### src/rtl/arq_pkg.sv
// Shared types for the ARQ link transmit path: frame kinds, the output
// register state and a default-width link frame record.
package arq_pkg;

  localparam int SEQ_W_DEF  = 4;
  localparam int DATA_W_DEF = 32;

  typedef enum logic [1:0] {
    KIND_DATA      = 2'd0,
    KIND_ACK       = 2'd1,
    KIND_KEEPALIVE = 2'd2
  } frame_kind_t;

  typedef enum logic {
    ST_EMPTY = 1'b0,
    ST_FULL  = 1'b1
  } out_state_t;

  typedef struct packed {
    frame_kind_t           kind;
    logic [SEQ_W_DEF-1:0]  seq;
    logic [DATA_W_DEF-1:0] data;
  } link_frame_t;

endpackage

### src/rtl/arq_burst_arbiter.sv
// Priority grant between ack requests and payload frames. Acks win, but
// only ACK_BURST_MAX of them in a row while a payload is waiting, so the
// payload side always makes progress.
module arq_burst_arbiter
  import arq_pkg::*;
#(
  parameter int ACK_BURST_MAX = 4
) (
  input  logic clk,
  input  logic rst,
  input  logic load,
  input  logic pay_valid,
  input  logic ack_valid,
  output logic grant_ack,
  output logic grant_data
);

  localparam int RUN_W = $clog2(ACK_BURST_MAX + 1);
  localparam logic [RUN_W-1:0] RUN_MAX = RUN_W'(ACK_BURST_MAX);

  logic [RUN_W-1:0] ack_run_q, ack_run_d;

  // Grant decision, only meaningful when the output register can take a frame.
  always_comb begin
    grant_ack  = load && ack_valid && (!pay_valid || (ack_run_q < RUN_MAX));
    grant_data = load && pay_valid && !grant_ack;
  end

  // Consecutive-ack counter; only counts acks that overtook a waiting payload.
  always_comb begin
    ack_run_d = ack_run_q;
    if (!pay_valid || grant_data) begin
      ack_run_d = '0;
    end else if (grant_ack && (ack_run_q != RUN_MAX)) begin
      ack_run_d = ack_run_q + 1'b1;
    end
  end

  // Counter register.
  always_ff @(posedge clk or posedge rst) begin
    if (rst) begin
      ack_run_q <= '0;
    end else begin
      ack_run_q <= ack_run_d;
    end
  end

endmodule

### src/rtl/arq_link_scheduler.sv
// Transmit-side link scheduler: merges ack frames and payload frames onto
// one registered output stream. Define ARQ_SCHED_KEEPALIVE_EN to build in
// the idle keepalive generator.
module arq_link_scheduler
  import arq_pkg::*;
#(
  parameter int SEQ_W         = 4,
  parameter int DATA_W        = 32,
  parameter int ACK_BURST_MAX = 4,
  parameter int IDLE_TIMEOUT  = 255
) (
  input  logic              clk,
  input  logic              rst,
  input  logic              pay_valid,
  output logic              pay_ready,
  input  logic [SEQ_W-1:0]  pay_seq,
  input  logic [DATA_W-1:0] pay_data,
  input  logic              ack_valid,
  output logic              ack_ready,
  input  logic [SEQ_W-1:0]  ack_seq,
  output logic              out_valid,
  input  logic              out_ready,
  output logic [1:0]        out_kind,
  output logic [SEQ_W-1:0]  out_seq,
  output logic [DATA_W-1:0] out_data
);

  out_state_t        state_q, state_d;
  frame_kind_t       kind_q, kind_d;
  logic [SEQ_W-1:0]  seq_q, seq_d;
  logic [DATA_W-1:0] data_q, data_d;

  logic load_en;
  logic grant_ack, grant_data, grant_ka;

  // Register may be written when empty or when its frame leaves this cycle;
  // reset blocks all grants so no input handshake happens while held.
  assign load_en = ((state_q == ST_EMPTY) || out_ready) && !rst;

  arq_burst_arbiter #(
    .ACK_BURST_MAX(ACK_BURST_MAX)
  ) u_arb (
    .clk       (clk),
    .rst       (rst),
    .load      (load_en),
    .pay_valid (pay_valid),
    .ack_valid (ack_valid),
    .grant_ack (grant_ack),
    .grant_data(grant_data)
  );

`ifdef ARQ_SCHED_KEEPALIVE_EN
  localparam int IDLE_W = $clog2(IDLE_TIMEOUT + 1);
  localparam logic [IDLE_W-1:0] IDLE_MAX = IDLE_W'(IDLE_TIMEOUT);

  logic [IDLE_W-1:0] idle_cnt_q, idle_cnt_d;

  assign grant_ka = load_en && !grant_ack && !grant_data && (idle_cnt_q == IDLE_MAX);

  // Idle timer: restarts on every output handshake and also when a keepalive
  // is loaded, so an expired timer cannot issue back-to-back keepalives.
  always_comb begin
    idle_cnt_d = idle_cnt_q;
    if (((state_q == ST_FULL) && out_ready) || grant_ka) begin
      idle_cnt_d = '0;
    end else if ((state_q == ST_EMPTY) && !grant_ack && !grant_data &&
                 (idle_cnt_q != IDLE_MAX)) begin
      idle_cnt_d = idle_cnt_q + 1'b1;
    end
  end

  // Idle timer register.
  always_ff @(posedge clk or posedge rst) begin
    if (rst) begin
      idle_cnt_q <= '0;
    end else begin
      idle_cnt_q <= idle_cnt_d;
    end
  end
`else
  logic unused_idle_cfg;
  assign unused_idle_cfg = ^IDLE_TIMEOUT;
  assign grant_ka        = 1'b0;
`endif

  // Output register next state: load the granted frame, or drain to empty.
  always_comb begin
    state_d = state_q;
    kind_d  = kind_q;
    seq_d   = seq_q;
    data_d  = data_q;
    if (load_en) begin
      if (grant_ack) begin
        state_d = ST_FULL;
        kind_d  = KIND_ACK;
        seq_d   = ack_seq;
        data_d  = '0;
      end else if (grant_data) begin
        state_d = ST_FULL;
        kind_d  = KIND_DATA;
        seq_d   = pay_seq;
        data_d  = pay_data;
      end else if (grant_ka) begin
        state_d = ST_FULL;
        kind_d  = KIND_KEEPALIVE;
        seq_d   = '0;
        data_d  = '0;
      end else begin
        state_d = ST_EMPTY;
      end
    end
  end

  // Output register; reset discards any held frame immediately.
  always_ff @(posedge clk or posedge rst) begin
    if (rst) begin
      state_q <= ST_EMPTY;
      kind_q  <= KIND_DATA;
      seq_q   <= '0;
      data_q  <= '0;
    end else begin
      state_q <= state_d;
      kind_q  <= kind_d;
      seq_q   <= seq_d;
      data_q  <= data_d;
    end
  end

  assign out_valid = (state_q == ST_FULL);
  assign out_kind  = kind_q;
  assign out_seq   = seq_q;
  assign out_data  = data_q;
  assign pay_ready = grant_data;
  assign ack_ready = grant_ack;

endmodule

### config.mk
export PLATFORM = asap7
export DESIGN_NAME = arq_link_scheduler
export DESIGN_NICKNAME = d
export VERILOG_FILES = /design/src/rtl/arq_pkg.sv /design/src/rtl/arq_burst_arbiter.sv /design/src/rtl/arq_link_scheduler.sv
export SDC_FILE = /design/constraint.sdc
export NUM_CORES = 1
export LEC_CHECK = 0
export CELL_PAD_IN_SITES_DETAIL_PLACEMENT = 2
export CELL_PAD_IN_SITES_GLOBAL_PLACEMENT = 2
export CORE_ASPECT_RATIO = 1.5
export CORE_MARGIN = 1
export CORE_UTILIZATION = 42
export CORNER = BC
export DETAILED_ROUTE_END_ITERATION = 7
export DONT_BUFFER_PORTS = 1
export PLACE_DENSITY = 0.87
export SYNTH_ARGS = -nofsm -noshare
export SYNTH_HDL_FRONTEND = slang
export SYNTH_SLANG_ARGS = --single-unit
export TNS_END_PERCENT = 20
### constraint.sdc
# times in ps, capacitances in fF
create_clock -name clk -period 257 [get_ports clk]
set_input_delay 12.85 -clock clk [delete_from_list [all_inputs] [get_ports clk]]
set_output_delay 12.85 -clock clk [all_outputs]
set_load 1 [all_outputs]
==> results of run 1 <==
-- stage by stage --
step | utilization [%] | hold slack [ps]
after detailed placement | 48.9 | 13.2
after floorplan | - | 12.4
after global placement | 48.9 | 12.9
-- synthesized netlist by cell type --
master        n
INVx1        45
DFFASRHQNx1  41
AO22x1       26
AO22x2        6
OA211x2       5
OAI21x1       5
AOI22x1       4
BUFx2         3
BUFx3         3
NAND2x1       3
AO21x1        2
AOI211x1      2
NOR2x1        2
AND2x6        1
AND5x1        1
BUFx6f        1
INVx2         1
NAND2x2       1
OA21x2        1
OA22x2        1
OR2x2         1
OR2x6         1
OR3x4         1
TIEHIx1       1
TIELOx1       1
-- logic make-up after synthesis --
logic type / count (synthesis)
buffers and inverters: 53
AOI/OAI and AO/OA: 52
DFF: 41
and+or+nand+nor: 11
other: 2
==> results.py, run 1 <==
metrics = {
    "yosys": {
        "yosys.area_share.simple_pct": 4.81,
        "ys_seq_elements": 41,
        "synth_xor_area_share_pct": 0,
        "synth-compound-area-share_pct": 25.8,
        "yosys.area_share.adder_pct": 0,
        "synthesis.area_um2": 26.4,
        "synthDominantCellAreaShare_pct": 59.0,
        "yosysSeqAreaShare_pct": 59.0,
        "synth_comb_area_leader": "compound AO/OA/AOI/OAI gates",
        "ys_types": 25,
        "synth_area_leader_cell": "DFFASRHQNx1",
        "yosysWarnings": 1,
        "synth_area_leaders": "DFFASRHQNx1 (59%), AO22x1 (13%), INVx1 (7.5%)",
        "syn_area_per_cell_um2": 0.166,
        "postSynthCellCount": 159,
    },
    "die": {
        "start_util_pct": 43.4,
        "die_h_um": 11.7,
        "num_rows": 35,
        "fp.dieW_um": 8.47,
        "ioPinCount": 86,
    },
    "clock_tree": {
        "cts-root-buf": "BUFx2",
        "clock_sinks": 41,
        "clockBufferDepth": 2,
        "post-cts-setup-buffer-count": 0,
        "cts_hold_buf": 101,
        "cts.repair.resized": 0,
        "cts_buffers": 5,
        "cts_max_level": 2,
    },
    "placement": {
        "detailedPlace.worstSlack_ps": 38.6,
        "place_area_um2": 29.7,
        "dp_hpwl_um": 474,
        "dp.cells": 264,
        "place.gp.congestion": 0.571,
        "io_buffers": 0,
    },
    "run_status": {
        "stop_stage": "clock tree synthesis",
        "error": "[ERROR DPL-0033] detailed placement checks failed during check placement.",
        "status": "aborted with a tool error",
    },
}
==> inputs of run 2 (changes only) <==
==> config.mk (replaced) <==
export PLATFORM = asap7
export DESIGN_NAME = arq_link_scheduler
export DESIGN_NICKNAME = d
export VERILOG_FILES = /design/src/rtl/arq_pkg.sv /design/src/rtl/arq_burst_arbiter.sv /design/src/rtl/arq_link_scheduler.sv
export SDC_FILE = /design/constraint.sdc
export NUM_CORES = 1
export LEC_CHECK = 0
export CORE_MARGIN = 1
export CORE_UTILIZATION = 40
export CORNER = BC
export DETAILED_ROUTE_END_ITERATION = 7
export DONT_BUFFER_PORTS = 1
export PLACE_DENSITY_LB_ADDON = 0.15
export SYNTH_ARGS = -nofsm -noshare
export SYNTH_HDL_FRONTEND = slang
export SYNTH_SLANG_ARGS = --single-unit
export TNS_END_PERCENT = 20
==> results.py, run 2 <==
metrics = {
    "run_status": {
        "status": "finished clean",
    },
    "routing": {
        "post-route-drc-count": 0,
        "vias": 2155,
        "drt_iter0_drc": 26,
        "firstDrtPassIters": 2,
        "ant_nets": 0,
        "routedWlPerCell_um": 1.72,
        "wirelength_um": 642,
        "vias_per_cell": 5.78,
    },
    "layout": {
        "syn_to_final_growth_pct": 45.7,
        "final_cell_mix": "BUFx2 (118), INVx1 (45), DFFASRHQNx1 (41), TIEHIx1 (41), AO22x1 (26)",
        "nFillCells": 337,
        "multi_input_area_um2": 8.08,
        "drive_above_1_share_pct": 45.1,
        "largest_reg_flops": 32,
        "regArea_um2": 15.5,
        "final_common_cell": "BUFx2",
        "n_antenna_cell": 0,
        "layout.nets": 360,
    },
    "power_and_ir_drop": {
        "swShare_pct": 31.7,
        "seq_power_share_pct": 44.7,
        "p_sw_mw": 0.153,
        "p_per_area_nw_per_um2": 12600,
        "power_frac_clock_pct": 27.2,
        "power.total_mw": 0.483,
        "vdd_ir_drop_max_mv": 2.98,
        "power_frac_comb_pct": 28.2,
        "p_leak_nw": 16.0,
        "p_int_mw": 0.330,
    },
    "yosys": {
        "ys_types": 25,
        "ys_seq_elements": 41,
        "synth-main-ff-cell": "DFFASRHQNx1",
        "syn_area_per_cell_um2": 0.166,
        "synthesis.area_um2": 26.4,
        "yosysWarnings": 1,
        "postSynthCellCount": 159,
        "synth_area_leaders": "DFFASRHQNx1 (59%), AO22x1 (13%), INVx1 (7.5%)",
        "synthDominantCellAreaShare_pct": 59.0,
        "post-synth-top-count-cell": "INVx1",
        "synth_area_leader_cell": "DFFASRHQNx1",
        "synth_common_cells": "INVx1 (45), DFFASRHQNx1 (41), AO22x1 (26)",
        "yosysSeqAreaShare_pct": 59.0,
        "synthArstFlopShare_pct": 100,
    },
    "critical_path": {
        "crit_path_max_fanout": 21,
        "start_kind": "flip-flop",
        "cp_num_buf_inv": 2,
        "endpoint_kind": "flip-flop",
        "reg2reg_setup_slack_ps": 52,
        "crit_type": "reg2reg",
        "crit_required_ps": 285,
        "reg2regPathDepth": 6,
        "cpLargestDelayFamily": "simple AND/OR/NAND/NOR gates",
        "timing.rr.start": "out_valid",
        "critical_path_arrival_ps": 232,
        "r2r-end": "out_data[5]",
        "worstPathCellList": "OR2x6 > AND2x6 > NAND2x1 > BUFx6f > AO22x1 > BUFx2",
        "max_stage_delay_ps": 48,
        "slowest_stage": "DFFASRHQNx1",
    },
    "min_path": {
        "min_delay_path_depth": 4,
        "hp-start": "ack_seq[3]",
        "min_to": "out_seq[3]",
        "holdCritPathClass": "in2reg",
    },
    "timing": {
        "fin_setup_tns_ps": 0,
        "clock.fmax_mhz": 4880,
        "setup_viol": 0,
        "relSlewSlack_pct": 68.3,
        "fin_skew_ps": 3.56,
        "finalHoldViolations": 0,
        "worst_pin_slew_ps": 101,
        "period_minus_slack_ps": 205,
        "rsz0062_at_grt": "false",
        "post-route-period-util_pct": 79.7,
        "slew_violations": 0,
    },
    "placement": {
        "io_buffers": 0,
        "dp_hpwl_um": 401,
        "place.gp.congestion": 0.518,
    },
    "die": {
        "start_util_pct": 41.8,
        "ioPinCount": 86,
        "num_rows": 29,
        "die_area_um2": 102,
        "die_h_um": 10.1,
        "core-area_um2": 63.0,
        "fp.dieW_um": 10.1,
    },
    "grt": {
        "grt_max_degree": 43,
        "grtUsageTotal_pct": 7.76,
        "grt.overflow.total": 0,
        "grt_pass1_wl_um": 1000,
        "grt_pass1_vias": 2240,
    },
    "clock_tree": {
        "cts_buffers": 5,
        "clockBufferDepth": 2,
        "cts-root-buf": "BUFx2",
        "clock_sinks": 41,
        "worstSkewPairLatency_ps": 39,
        "cts_max_level": 2,
        "cts_tree": "built",
        "clk_pin_slew_worst_paths_ps": 26,
    },
    "run": {
        "maxCapViolations": 0,
    },
}
-- run 2: metrics by stage --
stage	instances	utilization, %	hold WS, ps	worst slack, ps	area, um2
final	373	61.0	2.17	52.1	38.4
after global routing	373	61.0	0.756	45.5	38.4
after CTS	361	59.6	-5.97	52.4	37.5
after detailed placement	253	46.8	12.9	67.9	29.5
after global placement	253	46.8	12.9	72.9	29.5
after floorplan	199	-	12.4	79.0	28.1
-- run 2: cells by family (layout without fill, tap and decap cells) --
group,Yosys count,count (layout),share of synthesized area (%)
other,2,42,0.332
and+or+nand+nor,11,11,4.81
buffers and inverters,53,169,10.1
DFF,41,41,59.0
AOI/OAI and AO/OA,52,52,25.8
-- run 2: tightest hold or removal path, stage by stage --
cell     delay (ps)
INVx1             3
OA211x2          18
AOI22x1           7
BUFx2            13
-- run 2: power groups by stage --
stage | sequential [mW] | clock, mW | combinational [mW]
2_1_floorplan | 0.219 | 0 | 0.0731
3_3_place_gp | 0.221 | 0 | 0.0810
3_5_place_dp | 0.221 | 0 | 0.0818
4_1_cts | 0.215 | 0.134 | 0.131
5_1_grt | 0.217 | 0.139 | 0.143
6_report | 0.216 | 0.131 | 0.136
-- run 2: how the worst max path moves through the flow --
stage	from	endpoint	slack, ps	depth (start not counted)
2_1_floorplan	rst	out_data[0]	79	5
6_report	out_valid	out_data[5]	52	6
3_3_place_gp	out_valid	out_data[5]	73	5
5_1_grt	out_valid	out_data[30]	46	6
4_1_cts	out_valid	out_data[5]	52	6
3_5_place_dp	out_valid	out_data[5]	68	5
-- run 2: repair_timing --
action	in CTS	in global routing
setup buffers	0	0
hold buffers	101	12
hold endpoints to repair	82	12
setup endpoints to repair	0	0
resized for setup	0	0
-- run 2: area by class of cell --
class                   count  area share (%)
clock buffers               6            1.56
clock inverters             1           0.190
inverters                  46            5.28
multi-input cells          63            21.0
flip-flops and latches     41            40.5
well taps                  58            4.40
tie cells                  42            4.78
repair buffers            116            22.3
-- run 2: per-layer routing --
metal	up-vias	wire, um	global-route usage, %
M1	790	-	-
M2	1154	198	14.1
M3	149	322	17.2
M4	62	64	3.08
M5	0	56	3.30
M6	0	0	0
M7	-	0	0
(Power assumes the default switching activity.)
==> inputs of run 3 (changes only) <==
==> constraint.sdc (replaced) <==
# times in ps, capacitances in fF
create_clock -name clk -period 196 [get_ports clk]
set_input_delay 9.8 -clock clk [delete_from_list [all_inputs] [get_ports clk]]
set_output_delay 9.8 -clock clk [all_outputs]
set_load 1 [all_outputs]
==> results.py, run 3 (synthesis results as in run 2) <==
metrics = {
    "routing": {
        "post-route-drc-count": 0,
        "wl_m3_um": 325,
        "highest_layer": "M5",
        "dr_wl_m4_um": 81,
        "ant_nets": 0,
        "m2_length_um": 199,
        "firstDrtPassIters": 4,
        "vias_per_cell": 5.77,
        "wirelength_um": 664,
        "vias": 2246,
        "drt_iter0_drc": 36,
        "routedWlPerCell_um": 1.71,
    },
    "timing": {
        "post-route-period-util_pct": 97.6,
        "setup_viol": 0,
        "period_minus_slack_ps": 191,
        "relSlewSlack_pct": 71.5,
        "slew_violations": 0,
        "worst_pin_slew_ps": 91.4,
        "fin_skew_ps": 4.15,
        "clock.fmax_mhz": 5230,
        "rsz0062_at_grt": "false",
        "finalHoldViolations": 0,
        "fin_hold_ws_ps": 1.91,
        "fin_setup_tns_ps": 0,
        "layout_setup_ws_ps": 4.71,
    },
    "layout": {
        "n_antenna_cell": 0,
        "drive_above_1_share_pct": 47.7,
        "final_cell_mix": "BUFx2 (131), INVx1 (45), DFFASRHQNx1 (41), TIEHIx1 (41), AO22x1 (26)",
        "layout.cells.non_filler": 389,
        "layout.nets": 375,
        "final_util_pct": 62.8,
        "largest_reg_flops": 32,
        "syn_to_final_growth_pct": 50.0,
        "final_common_cell": "BUFx2",
        "fin_area_um2": 39.5,
    },
    "clock_tree": {
        "clock_sinks": 41,
        "cts_buffers": 5,
        "clockBufferDepth": 2,
        "cts_max_level": 2,
        "cts_tree": "built",
        "cts-root-buf": "BUFx2",
        "cts.repair.resized": 0,
        "worstSkewPairLatency_ps": 40,
        "clk_pin_slew_worst_paths_ps": 29,
    },
    "die": {
        "ioPinCount": 86,
        "num_rows": 29,
        "core-area_um2": 63.0,
        "fp.dieW_um": 10.1,
        "start_util_pct": 41.8,
        "die_h_um": 10.1,
        "die_area_um2": 102,
    },
    "critical_path": {
        "endpoint_kind": "output pin",
        "start_kind": "flip-flop",
        "timing.rr.start": "out_valid",
        "critical_path_arrival_ps": 181,
        "crit_path_max_fanout": 19,
        "crit_required_ps": 186,
        "crit_start": "out_valid",
        "reg2regPathDepth": 6,
        "crit_type": "reg2out",
    },
    "grt": {
        "grt.overflow.total": 0,
        "grt_pass1_wl_um": 989,
        "grt_max_degree": 38,
        "grt_pass1_vias": 2171,
        "grtUsageTotal_pct": 7.70,
    },
    "min_path": {
        "min_delay_path_depth": 5,
        "holdCritPathClass": "in2reg",
        "hp-start": "pay_seq[0]",
    },
    "run": {
        "maxCapViolations": 0,
    },
    "power_and_ir_drop": {
        "vdd_ir_drop_max_mv": 4.31,
        "p_leak_nw": 16.7,
        "power.total_mw": 0.651,
        "p_per_area_nw_per_um2": 16500,
    },
    "placement": {
        "place.gp.congestion": 0.535,
        "dp.cells": 255,
        "io_buffers": 0,
        "place_area_um2": 29.6,
        "dp_hpwl_um": 417,
        "detailedPlace.worstSlack_ps": 27.0,
    },
    "run_status": {
        "status": "finished clean",
    },
}
==> run 3: where the power goes <==
part | internal [mW] | total (mW) | switching, mW
logic | 0.0975 | 0.187 | 0.0892
clock network | 0.0750 | 0.182 | 0.107
registers | 0.268 | 0.283 | 0.0143
==> run 3: critical path: stages, from the launching register on <==
cell and delay, ps:
DFFASRHQNx1 49, OR2x6 24, NAND2x2 19, AOI211x1 15, BUFx3 27
==> run 3: final cells by class <==
type | count | area (um2)
Tap cell | 58 | 1.69
Fill cell | 334 | 23.5
Tie cell | 42 | 1.84
Clock inverter | 2 | 0.146
Clock buffer | 6 | 0.598
Timing Repair Buffer | 131 | 9.62
Sequential cell | 41 | 15.5
Multi-Input combinational cell | 63 | 8.08
Inverter | 46 | 2.03
==> run 3: what timing repair did <==
item / CTS / global route
hold buffers: 101 / 25
setup buffers: 0 / 0
hold endpoints to repair: 82 / 25
==> run 3: worst paths after layout <==
check                      slack, ps            to
setup / recovery                   5     pay_ready
hold / removal                     2    out_seq[0]
setup reg to reg                   5  out_data[11]
hold reg to reg                   52    out_seq[3]
max in group asynchronous        139  out_data[20]
min in group asynchronous          9     out_valid
==> run 3: layer usage <==
layer,track usage [%],up-vias
M7,0,-
M6,0,0
M5,3.25,0
M4,2.96,62
M3,16.0,193
M2,15.5,1170
M1,-,821
